===== config.mk =====
export PLATFORM = ihp-sg13g2
export DESIGN_NAME = macrocell_configuration_encoder
export DESIGN_NICKNAME = d
export VERILOG_FILES = /design/src/rtl/macrocell_configuration_encoder.sv
export SDC_FILE = /design/constraint.sdc
export NUM_CORES = 1
export LEC_CHECK = 0
export BUFFER_PORTS_ARGS = -buffer_cell sg13g2_buf_1
export CORE_MARGIN = 30
export CORE_UTILIZATION = 55
export CTS_CLUSTER_DIAMETER = 50
export DETAILED_ROUTE_END_ITERATION = 10
export GPL_TIMING_DRIVEN = 0
export HOLD_SLACK_MARGIN = 0.06
export PLACE_DENSITY = 0.92
export RECOVER_POWER = 100
export REMOVE_ABC_BUFFERS = 1
export SYNTH_ARGS = -nofsm -noshare
export SYNTH_HDL_FRONTEND = slang
export SYNTH_SLANG_ARGS = --single-unit
export TNS_END_PERCENT = 10

===== constraint.sdc =====
create_clock -name clock -period 2.81 [get_ports clock]
set_clock_uncertainty 0.2 [all_clocks]
set_input_delay 0.281 -clock clock [delete_from_list [all_inputs] [get_ports clock]]
set_output_delay 0.281 -clock clock [all_outputs]
set_load 0.005 [all_outputs]

===== src/rtl/macrocell_configuration_encoder.sv =====
// Macrocell configuration encoder: takes one macrocell's field bundle per
// handshake, packs it into a fixed-width word and streams the words out
// serially, LSB first, to build the macrocell configuration block of a frame.
module macrocell_configuration_encoder #(
  parameter int num_labs                    = 2,
  parameter int macrocells_per_lab          = 16,
  parameter int product_terms_per_macrocell = 5,
  localparam int bits_per_macrocell         = product_terms_per_macrocell + 9,
  localparam int lab_w = (num_labs > 1) ? $clog2(num_labs) : 1,
  localparam int mc_w  = (macrocells_per_lab > 1) ? $clog2(macrocells_per_lab) : 1,
  localparam int bit_w = $clog2(bits_per_macrocell + 1)
) (
  input  logic                                   clock,
  input  logic                                   reset,
  input  logic                                   start,
  output logic                                   busy,
  input  logic                                   in_valid,
  output logic                                   in_ready,
  input  logic [product_terms_per_macrocell-1:0] product_term_enable,
  input  logic                                   clear_select,
  input  logic                                   enable_preset,
  input  logic [1:0]                             clock_and_enable_switch,
  input  logic                                   fast_input_select,
  input  logic [2:0]                             parallel_expander_enable,
  input  logic                                   register_bypass_enable,
  output logic                                   serial_data,
  output logic                                   serial_valid,
  input  logic                                   serial_ready,
  output logic [lab_w-1:0]                       current_lab,
  output logic [mc_w-1:0]                        current_macrocell,
  output logic                                   frame_done
);

  typedef enum logic [1:0] {
    IDLE,
    LOAD,
    SHIFT,
    DONE
  } state_t;

  state_t                        state;
  logic [bits_per_macrocell-1:0] shreg;
  logic [bits_per_macrocell-1:0] packed_word;
  logic [bit_w-1:0]              bit_count;
  logic                          last_bit;
  logic                          last_macrocell_in_lab;
  logic                          last_lab;

  // Field layout of one macrocell word, bit 0 at the right.
  assign packed_word = {register_bypass_enable,
                        parallel_expander_enable,
                        fast_input_select,
                        clock_and_enable_switch,
                        enable_preset,
                        clear_select,
                        product_term_enable};

  assign last_bit              = (bit_count == bit_w'(bits_per_macrocell - 1));
  assign last_macrocell_in_lab = (current_macrocell == mc_w'(macrocells_per_lab - 1));
  assign last_lab              = (current_lab == lab_w'(num_labs - 1));

  // The handshake qualifiers come straight from the state so the upstream and
  // downstream see them in the same cycle the state is entered.
  assign in_ready     = (state == LOAD);
  assign serial_valid = (state == SHIFT);
  assign serial_data  = shreg[0];

  // Frame sequencer: accept a word, shift it out bit by bit, advance the
  // LAB/macrocell position, and pulse frame_done after the last bit.
  always_ff @(posedge clock) begin
    if (reset) begin
      state             <= IDLE;
      busy              <= 1'b0;
      frame_done        <= 1'b0;
      shreg             <= '0;
      bit_count         <= '0;
      current_lab       <= '0;
      current_macrocell <= '0;
    end else begin
      frame_done <= 1'b0;
      case (state)
        IDLE: begin
          if (start) begin
            state             <= LOAD;
            busy              <= 1'b1;
            bit_count         <= '0;
            current_lab       <= '0;
            current_macrocell <= '0;
          end
        end
        LOAD: begin
          if (in_valid) begin
            shreg     <= packed_word;
            bit_count <= '0;
            state     <= SHIFT;
          end
        end
        SHIFT: begin
          if (serial_ready) begin
            shreg     <= shreg >> 1;
            bit_count <= bit_count + 1'b1;
            if (last_bit) begin
              if (last_lab && last_macrocell_in_lab) begin
                state      <= DONE;
                frame_done <= 1'b1;
              end else begin
                state <= LOAD;
                if (last_macrocell_in_lab) begin
                  current_macrocell <= '0;
                  current_lab       <= current_lab + 1'b1;
                end else begin
                  current_macrocell <= current_macrocell + 1'b1;
                end
              end
            end
          end
        end
        DONE: begin
          state <= IDLE;
          busy  <= 1'b0;
        end
        default: begin
          state <= IDLE;
          busy  <= 1'b0;
        end
      endcase
    end
  end

endmodule

==> results of run 1 <==
-- through the flow --
step	util, %	std cells	setup slack, ns
after floorplan	-	188	1.26
final	67.9	240	1.00
after CTS	68.1	240	0.975
after global placement	63.7	216	0.720
after detailed placement	66.5	234	1.16
after global routing	67.9	240	0.871
-- sequential cells by signal, indices dropped and copies added, names as in the netlist --
register,flops
current_macrocell,4
current_lab,1
bit_count,4
busy,1
shreg,14
state,2
frame_done,1
-- logic make-up after synthesis --
kind of cell           count (synthesis)  synth area share [%]
AO/OA/AOI/OAI                         36                  15.0
AND/OR/NAND/NOR                       86                  28.5
buffers and inverters                 18                  5.54
flip-flops                            27                  48.1
multiplexers                           4                  2.64
other                                  1                 0.264
-- final cells by class --
class,instances,area [um^2],area share (%)
clock buffer,5,72.6,2.24
clock inverter,1,5.44,0.168
inverter,8,49.0,1.51
multi-input combinational,126,1260,38.8
sequential,27,1320,40.9
tie,27,196,6.05
timing repair buffer,46,334,10.3
-- cells in the mapped netlist --
cell type	n
sg13g2_a21o_1	1
sg13g2_a21oi_1	10
sg13g2_a221oi_1	14
sg13g2_a22oi_1	3
sg13g2_and2_1	18
sg13g2_buf_1	4
sg13g2_buf_2	4
sg13g2_buf_4	1
sg13g2_buf_8	1
sg13g2_dfrbpq_1	27
sg13g2_inv_1	7
sg13g2_inv_4	1
sg13g2_mux2_1	4
sg13g2_nand2_1	6
sg13g2_nand2b_1	4
sg13g2_nand2b_2	1
sg13g2_nand3_1	4
sg13g2_nand3b_1	4
sg13g2_nor2_1	22
sg13g2_nor2b_1	6
sg13g2_nor3_1	16
sg13g2_nor4_1	2
sg13g2_nor4_2	2
sg13g2_o21ai_1	8
sg13g2_or4_1	1
sg13g2_tiehi	1
-- worst max-delay path: stages, from the launching register on --
cell             delay, ns
sg13g2_dfrbpq_1       0.19
sg13g2_buf_1          0.14
sg13g2_nand2b_2       0.13
sg13g2_buf_1          0.15
sg13g2_inv_4          0.04
sg13g2_buf_1          0.16
sg13g2_buf_1          0.21
sg13g2_buf_1          0.12
-- report_power, final --
group	total, uW	switching [uW]	internal, uW
logic	82.2	47.1	35.0
clock network	147	80.4	66.9
registers	554	8.31	545
total	783	136	647
-- worst paths after layout --
kind	from	endpoint	slack [ns]
worst min register to register	shreg[13]	shreg[13]	0.12
worst min-delay path	register_bypass_enable	shreg[13]	0.08
worst max register to register	state[0]	shreg[10]	1.17
worst max-delay path	state[0]	serial_valid	1.00
-- metal layers --
metal	part of all wire [%]	up-vias	routed length [um]	track usage, %
Metal3	42	43	2330	6.46
Metal5	0	-	0	0
Metal4	3.2	0	176	0
Metal2	55	641	3070	12.6
Metal1	-	743	-	-
==> metrics list, run 1 <==
- CTS Sinks: 27
* Vias post-DR: 1427
* Tap cells: 0
* DIE AREA: around 0.017 mm^2
- Post-DP HPWL: 4530 um
* Worst Path Required: 2.33 ns
* Leading cell type in the layout, fill and taps excluded: sg13g2_buf_1
- Yosys attributes the largest share of cell area to sg13g2_dfrbpq_1 (48%), sg13g2_a221oi_1 (7.4%), sg13g2_and2_1 (5.9%), sg13g2_nor2_1 (5.8%), sg13g2_nor3_1 (5.3%).
- After detailed routing, the average wire length per cell comes to around 23 um.
- Total standard cell area after synthesis: 0.00275 mm^2
- Final-report hold violation count: 0
- Htree depth: 2
- Routability-driven placement finished with a final weighted congestion of between 0.4 and 0.5.
* Overall die height: around 130 um
* Layout net count: 260
* R2r worst-path depth: 8
* Max-fanout violation count: 0
* Worst Path Max Fanout: 8
* Worst hold stages: 3
- Number of storage elements in the synthesis netlist: 27
- For the pin with the worst max-slew slack, the measured transition is ~0.26 ns.
- Hold timing on the final database bottoms out at a slack of 0.0814 ns.
- In this run the static leakage power is 0.107 uW.
* Number of detailed-route iterations in the first pass: 4
- Placeable core region: 0.00477 mm^2
- Post-synthesis instance total: 172
* Final sum of negative setup slack: 0 ns
* Category of the worst setup path launch point: register
- The average instance in the mapped netlist occupies 16.0 um^2.
- Once the floorplan was initialized, standard cells occupied 57.7% of the core.
* Period Utilization, post-route: 64.3%
- Iteration-0 DRC Markers: 151
- Number of buffer cells added on primary ports: 28
- Yosys top cell area share: 48.1%
- Using the TritonRoute via totals, the vias-per-cell ratio works out to 5.95.
- At the worst endpoint, the arrival time is 1.33 ns.
- Entering global routing, the biggest net connects 9 pins.
- Design Power: 783 uW
* Area of placed instances: 0.00317 mm^2
* Unique cell type count in the Yosys netlist: 26
- Sum of overflow across all layers after global routing: 0
- Outcome: complete, no violations
* Global routing usage summed across all routing layers: 4.59%
- Ys Warns: 1
- Number of global-route vias before repair: 1438
- Number of standard-cell rows in the floorplan: 18
- Clock Latency Late Sink: roughly 0.2 ns
* Max Cap Viol: 0
* Capturing element type of the critical path: primary output
- From left edge to right edge, the die measures approximately 130 um.
- Proportion of synthesized chip area in sequential cells: 48.1%
* Area growth, synth to finish: 17.7%
- Setup violations remaining at the end of the flow were counted as 0.
- During I/O placement, the number of pins put on the boundary was 29.
* Worst min-delay path class: input port to register
- Worst IR drop on VDD: 1780 uV
- Headroom to the max-slew limit came out at 89.6%.
- Tmin final: 1.81 ns
* Clock Tree Buf Depth: 2
* Largest area contributor in the netlist: sg13g2_dfrbpq_1
- Final design area excluding fillers: between 0.003 and 0.004 mm^2
- Post-CTS Hold Buffers: 0
* Crit Path Class: register to primary output
- Initial antenna violation count: 0
- The filler cells instantiated in the layout total 244.
- Number of buffers created by CTS: 5
* Count of antenna-violating nets left after detailed routing: 0
- Max Slew Vio Count: 0
* Antenna diode count: 0
- In this run the clock root is driven by a sg13g2_buf_4.
* First-pass GRT wire length: 8960 um
- Setup repair after global routing left no endpoint under its margin.
- Gates resized, CTS repair: 0
- In the routed design, unresolved DRC markers number 0.
- Number of post-CTS setup repair buffers: 0
* Share of cells above drive strength 1: 3.33%
- For this block, the routed nets add up to around 5600 um of wire.
* Cell area power density: around 240 mW/mm^2
* Clock edge transition at the registers on the reported setup and hold paths: approximately 0.050 ns
- Timing would allow up to 554 MHz.
- Clock tree from TritonCTS: built
- The library cells used most frequently in the layout, excluding fill and tap cells, are sg13g2_buf_1 (46), sg13g2_dfrbpq_1 (27), sg13g2_tiehi (27).
Power figures use the tool's default switching activity.
==> run 2, diff against run 1 <==
==> constraint.sdc (replaced) <==
create_clock -name clock -period 1.7 [get_ports clock]
set_clock_uncertainty 0.2 [all_clocks]
set_input_delay 0.17 -clock clock [delete_from_list [all_inputs] [get_ports clock]]
set_output_delay 0.17 -clock clock [all_outputs]
set_load 0.005 [all_outputs]
==> run 2 against run 1 <==
Effect of this change:
- critical path type unchanged
- highest routed layer is now Metal5
- hold slack worse by 0.015 ns
- sequential share of layout area down 2.9 points
- register-to-register slack worse by 1.0 ns
- largest power group unchanged
- first-iteration DRC count down 31%
- global-route usage up 0.42 points
==> metrics list, run 2 (synthesis gave the netlist of run 1 again) <==
- Outcome: complete, no violations
- Capturing element type of the critical path: primary output
* Largest register FFs: 14 (unchanged)
- Via density: 6.19 (+4.0%)
* Number of buffers created by CTS: 5 (unchanged)
- Final routed DRC violation total: 0 (unchanged)
- shreg holds more flip-flops than any other register.
- Min setup slack post-route: 0.101 ns (-0.902 ns)
- The detailed-routing wirelength on Metal2 came to 3370 um (+9.7%).
* Setup WS pre-CTS: 0.0804 ns (-1.08 ns)
- Fillcell total: 216 (-11%)
- STA classifies the critical path startpoint as a register.
- Clock tree from TritonCTS: built
- Cell repeated most along the worst path: sg13g2_buf_1
* Worst IR drop on VDD: 2140 uV (+20%)
- Crit Path Class: register to primary output
* Final-report hold violation count: 0 (unchanged)
* Internal: 1090 uW (+68%)
* Slowest-stage cell, CP: sg13g2_nand2b_2
* Tap cells: 0 (unchanged)
* Worst Path Max Fanout: 8 (unchanged)
- Static timing analysis puts the maximum clock frequency at 625 MHz.
- Actual transition at the worst max-transition pin: 0.261 ns (-0.000208 ns)
- The part of the total power dissipated in the clock network was 18.3% (-0.5 points).
- Count of antenna-violating nets left after detailed routing: 0 (unchanged)
- Metal4 routed wirelength: 380 um (+120%)
* Initial antenna violation count: 0 (unchanged)
- The total core area was 0.00477 mm^2 (unchanged).
- Number of global-route vias before repair: 1542 (+7.2%)
* Leakage power: 0.0995 uW (-7.4%)
- The final setup TNS came to 0 ns (unchanged).
* Global routing usage summed across all routing layers: 5.01% (+0.42 points)
* Worst min-delay path class: input port to register
* Clock Latency Late Sink: 0.20 ns (about the same)
- The number of core rows came to 18 (unchanged).
* Clock edge transition at the registers on the reported setup and hold paths: 0.05 ns (about the same)
* Sum of overflow across all layers after global routing: 0 (unchanged)
- The die height came to 131 um (unchanged).
- The number of max-fanout violations in the final report was 0 (unchanged).
- The normalized max-slew margin was 89.6% (about the same).
* Number of buffer cells added on primary ports: 28 (unchanged)
- CP max stage delay: 0.22 ns (about the same)
- Antenna diode count: 0 (unchanged)
* Comb pwr share: 12.3% (+1.8 points)
* Max Slew Vio Count: 0 (unchanged)
- The maximum number of buffers from clock root to sink is 2 (unchanged).
- The final setup violation count is 0 (unchanged).
* Period Utilization, post-route: 94.1%
- The number of sinks driven by the clock tree came to 27 (unchanged).
* Worst EP arrival: 1.23 ns (-0.10 ns)
* Floorplan die width: 131 um (unchanged)
- The required time at the worst-slack endpoint was 1.33 ns (-1.00 ns).
* Master cell of the clock root buffer: sg13g2_buf_4
* Max Cap Viol: 0 (unchanged)
* Sequential share of power: 69.3% (-1.4 points)
- Number of post-CTS setup repair buffers: 0 (unchanged)
- The H-tree depth is 2 (unchanged).
- Traced cell by cell, the critical path runs through buf_1, nand2b_2, inv_4, buf_1, buf_2, buf_1.
- The final layout net count was 274 (+5.4%).
* Vias post-DR: 1571 (+10%)
* Tmin final: 1.60 ns
* DIE AREA: 0.0171 mm^2 (unchanged)
* Design Power: 1320 uW (+69%)
- The starting density of the core came to 57.7% (unchanged).
* Share of cells above drive strength 1: 4.72% (+1.4 points)
- The net switching power is 231 uW (+70%).
- The pin count of the biggest net entering global routing is 9 (unchanged).
- First-pass GRT wire length: 9780 um (+9.2%)
- Registers with the most flip-flops: shreg x14, bit_count x4, current_macrocell x4
* RSZ-0062 raised after global routing: no
- The total length of routed wires is 6210 um (+11%).
- The final weighted congestion in routability-driven placement was 0.490 (unchanged).
* DR WL Metal3: 2430 um (+4.6%)
* Post-DP HPWL: 4530 um (unchanged)
- Cell area power density: 379 mW/mm^2 (+57%)
* Switching portion of total power: 17.5% (+0.17 points)
* Number of detailed-route iterations in the first pass: 4 (unchanged)
- Commonest cells after routing, fill and taps aside: sg13g2_buf_1 (41), sg13g2_dfrbpq_1 (27), sg13g2_tiehi (27)
- Iteration-0 DRC Markers: 104 (-31%)
* Number of placed I/O pins: 29 (unchanged)
- Leading cell type in the layout, fill and taps excluded: sg13g2_buf_1
- Area growth, synth to finish: 26.8%
- Routed wirelength normalized by instance count: 24.4 um (+5.3%)
run 2: cell types whose count changed in the layout (fill, tap and decap cells not counted), sizes merged:
cell         change
dlygate4sd3     +15
buf              -1
run 2: metal layers:
layer | global-route usage (%) | vias up | share of wire [%]
Metal2 | 13.7 | 725 | 54
Metal4 | 0.236 | 2 | 6.1
Metal3 | 6.88 | 72 | 39
Metal5 | 0 | - | 0.43
Metal1 | - | 772 | -
run 2: power by group through the flow:
stage | clock network, uW | logic [uW] | registers (uW)
after floorplan | 0 | 84.0 | 925
after global placement | 0 | 118 | 927
after detailed placement | 0 | 134 | 928
after CTS | 249 | 156 | 915
after global routing | 265 | 181 | 917
final | 242 | 163 | 916
run 2: final timing paths:
kind | slack [ns] | end | cells after the start | startpoint
min | 0.07 | state[0] | 4 | in_valid
max | 0.10 | serial_valid | 6 | state[0]
min reg2reg | 0.12 | shreg[13] | 2 | shreg[13]
max reg2reg | 0.15 | shreg[8] | 8 | state[0]
run 2: per-stage QoR:
stage | instance area, um^2 | std cells | utilization [%] | hold WS, ns
5_1_grt | 3490 | 254 | 73.1 | 0.0680
3_3_place_gp | 3040 | 216 | 63.7 | 0.0955
6_report | 3490 | 254 | 73.1 | 0.0662
3_5_place_dp | 3170 | 234 | 66.5 | 0.108
2_1_floorplan | 2840 | 188 | - | 0.0227
4_1_cts | 3490 | 255 | 73.3 | 0.0615
run 2: critical path, delay by kind of cell (launching register included):
kind / cells / cell delay (ns)
simple gates: 1 / 0.22
buf+inv: 5 / 0.62
flops: 1 / 0.19
run 2: final cells by class:
cell class | instances | area, um^2 | area share [%]
tie | 27 | 196 | 5.62
inverter | 8 | 49.0 | 1.40
timing repair buffer | 60 | 584 | 16.8
clock inverter | 1 | 5.44 | 0.156
sequential | 27 | 1320 | 37.9
clock buffer | 5 | 72.6 | 2.08
multi-input combinational | 126 | 1260 | 36.1
run 2: repair_timing:
action / 4_1_cts / 5_1_grt
gates resized for setup: 1 / 4
hold endpoints to repair: 16 / 0
gates cloned: 0 / 0
hold buffers: 15 / 0
endpoints found under the setup margin: 1 / 14
==> run 3, diff against run 2 <==
--- a/config.mk
+++ b/config.mk
@@ -5,7 +5,7 @@
 export SDC_FILE = /design/constraint.sdc
 export NUM_CORES = 1
 export LEC_CHECK = 0
-export BUFFER_PORTS_ARGS = -buffer_cell sg13g2_buf_1
+export BUFFER_PORTS_ARGS = -buffer_cell sg13g2_buf_2
 export CORE_MARGIN = 30
 export CORE_UTILIZATION = 55
 export CTS_CLUSTER_DIAMETER = 50
==> run 3 against run 2 <==
Effect of this change:
- design area up 1.2%
- sequential power about the same
- fmax up 0.27%
- worst setup slack better by 0.0044 ns
- non-clock buffer count up 1
- first-iteration DRC count up 65%
==> metrics list, run 3 (synthesis gave the netlist of run 1 again) <==
* Outcome: complete, no violations
- The number of sinks driven by the clock tree came to 27 (unchanged).
- Setup WS pre-CTS: 0.0831 ns (+0.00264 ns)
- Slowest-stage cell, CP: sg13g2_dlygate4sd3_1
- Cell area power density: 376 mW/mm^2 (-0.83%)
* Tmin final: 1.59 ns (-0.00437 ns)
- Utilization after layout: 74.0% (+0.88 points)
- Fmax: 627 MHz (+0.27%)
* Number of buffer cells added on primary ports: 28 (unchanged)
* Worst Path Required: 1.57 ns (+0.24 ns)
- Routability cong.: 0.489 (-0.10%)
* Final-layout worst hold slack: 0.0976 ns (+0.0314 ns)
* Category of the worst setup path launch point: input port
- Worst min-delay path startpoint: serial_ready
- The final setup violation count came to 0 (unchanged).
- The total I/O pin count is 29 (unchanged).
* Count of antenna-violating nets left after detailed routing: 0 (unchanged)
- Number of post-CTS setup repair buffers: 0 (unchanged)
- The starting density of the core was 57.7% (unchanged).
- The peak fanout along the critical path came to 8 (unchanged).
- Final wirelength: 6060 um (-2.4%)
* Largest register FFs: 14 (unchanged)
- Initial antenna violation count: 0 (unchanged)
* Max-fanout violation count: 0 (unchanged)
* Worst min-delay path class: input port to register
* Post-DP HPWL: 4350 um (-3.8%)
* Number of buffers created by CTS: 5 (unchanged)
* Registers with the most flip-flops: shreg x14, bit_count x4, current_macrocell x4
- The share of the clock period used by the worst path was 93.8% (-0.26 points).
- Design Power: 1330 uW (+0.36%)
- The width of the die was 131 um (unchanged).
- Number of detailed-route iterations in the first pass: 4 (unchanged)
- The signal on the critical path passes through dlygate4sd3_1, buf_1, buf_1, buf_1, nor4_1, nand3b_1, o21ai_1.
* Max Cap Viol: 0 (unchanged)
- CP Launch Point: reset
- Capturing element type of the critical path: register
- Clock tree from TritonCTS: built
- Htree depth: 2 (unchanged)
* Share of cells above drive strength 1: 11.4% (+6.6 points)
- The transition time at the pin with the least slew margin came to 0.321 ns (+0.0602 ns).
* Overall die height: 131 um (unchanged)
* Placeable core region: 0.00477 mm^2 (unchanged)
- The normalized max-slew margin was 87.2% (-2.4 points).
- The number of core rows came to 18 (unchanged).
- The clock network latency to the later pin of the worst-skew pair is 0.20 ns (about the same).
- The average via count per standard cell is 6.06 (-2.0%).
- Sum of overflow across all layers after global routing: 0 (unchanged)
* Register containing the most flip-flops in the final layout: shreg
- Largest net degree at the start of global routing: 9 (unchanged)
* Leakage power: 0.0959 uW (-3.7%)
* DIE AREA: 0.0171 mm^2 (unchanged)
- The maximum number of buffers from clock root to sink was 2 (unchanged).
- Iteration-0 DRC Markers: 172 (+65%)
- Worst EP arrival: 1.46 ns (+0.23 ns)
- Cell repeated most along the worst path: sg13g2_buf_1
- Area of placed instances: 0.00322 mm^2 (+1.6%)
* CP max stage delay: 0.37 ns (+0.15 ns)
- Global routing usage summed across all routing layers: 4.99% (-0.017 points)
* Kind of cell adding the most delay to the critical path: buffers and inverters
- The max-slew violation count was 0 (unchanged).
- The number of well taps is 0 (unchanged).
- The via count of the first global-routing pass was 1524 (-1.2%).
* Reg-to-reg startpoint: state[0]
* First-pass GRT wire length: 9810 um (+0.30%)
- RSZ-0062 raised after global routing: no
* Area growth, synth to finish: 28.3%
* Min setup slack post-route: 0.105 ns (+0.00437 ns)
- Layout net count: 275 (+0.36%)
* Vias post-DR: 1545 (-1.7%)
* Buf+Inv Stages, Crit Path: 4 (-1)
- The fill cell instance count of the final layout is 229 (+6.0%).
- Final routed DRC violation total: 0 (unchanged)
- Commonest cells after routing, fill and taps aside: sg13g2_dfrbpq_1 (27), sg13g2_tiehi (27), sg13g2_buf_1 (24)
* Crit Path Class: input port to register
- Antenna diode count: 0 (unchanged)
* Routed wirelength normalized by instance count: 23.8 um (-2.8%)
- Clock edge transition at the registers on the reported setup and hold paths: 0.05 ns (about the same)
- The worst IR drop on VDD is 1950 uV (-9.0%).
- Clock tree synthesis selected as its root buffer the cell sg13g2_buf_4.
* Final-report hold violation count: 0 (unchanged)
- The area of all placed cells without fillers was 0.00353 mm^2 (+1.2%).
-- run 3: cell types whose count changed in the layout (fill, tap and decap cells not counted) --
cell                  before  now
sg13g2_buf_4               6    5
sg13g2_buf_2               3   21
sg13g2_dlygate4sd3_1      15   16
sg13g2_buf_1              41   24
-- run 3: repair_timing --
| item | 4_1_cts | 5_1_grt |
|---|---|---|
| cloned | 0 | 0 |
| pin swaps | 0 | 0 |
| endpoints found under the setup margin | 1 | 10 |
| endpoints found under the hold margin | 16 | 0 |
| gates resized for setup | 1 | 3 |
| hold buffers | 16 | 0 |
-- run 3: stage by stage --
stage,TNS (ns),instances
6_report,0,255
3_5_place_dp,0,234
4_1_cts,0,256
5_1_grt,0,255
2_1_floorplan,0,188
3_3_place_gp,-2.83,216
-- run 3: final cells by class --
class	count	area, um^2	share of cell area [%]
sequential	27	1320	37.5
multi-input combinational	126	1260	35.6
timing repair buffer	61	626	17.7
tie	27	196	5.55
clock buffer	5	72.6	2.06
inverter	8	49.0	1.39
clock inverter	1	5.44	0.154
-- run 3: worst paths after layout --
path	to	slack, ns	depth (start not counted)
worst min register to register	shreg[0]	0.12	2
worst max register to register	shreg[6]	0.12	8
worst max-delay path	current_macrocell[1]	0.11	7
worst min-delay path	bit_count[0]	0.1	5
-- run 3: worst min-delay path, cell delays in order --
cell	delay, ns
sg13g2_buf_2	0.08
sg13g2_nand3b_1	0.08
sg13g2_nor2_1	0.05
sg13g2_a21oi_1	0.05
sg13g2_nor2_1	0.03
-- run 3: routing by layer --
| metal | vias to the layer above | GRT usage [%] | wire (um) |
|---|---|---|---|
| Metal3 | 83 | 6.99 | 2380 |
| Metal5 | - | 0 | 0 |
| Metal2 | 691 | 13.3 | 3190 |
| Metal4 | 0 | 0.446 | 492 |
| Metal1 | 771 | - | - |
-- run 3: where the power goes --
group | total [uW] | switching [uW] | internal, uW
sequential | 915 | 13.4 | 902
clock | 244 | 133 | 111
combinational | 167 | 83.1 | 83.4
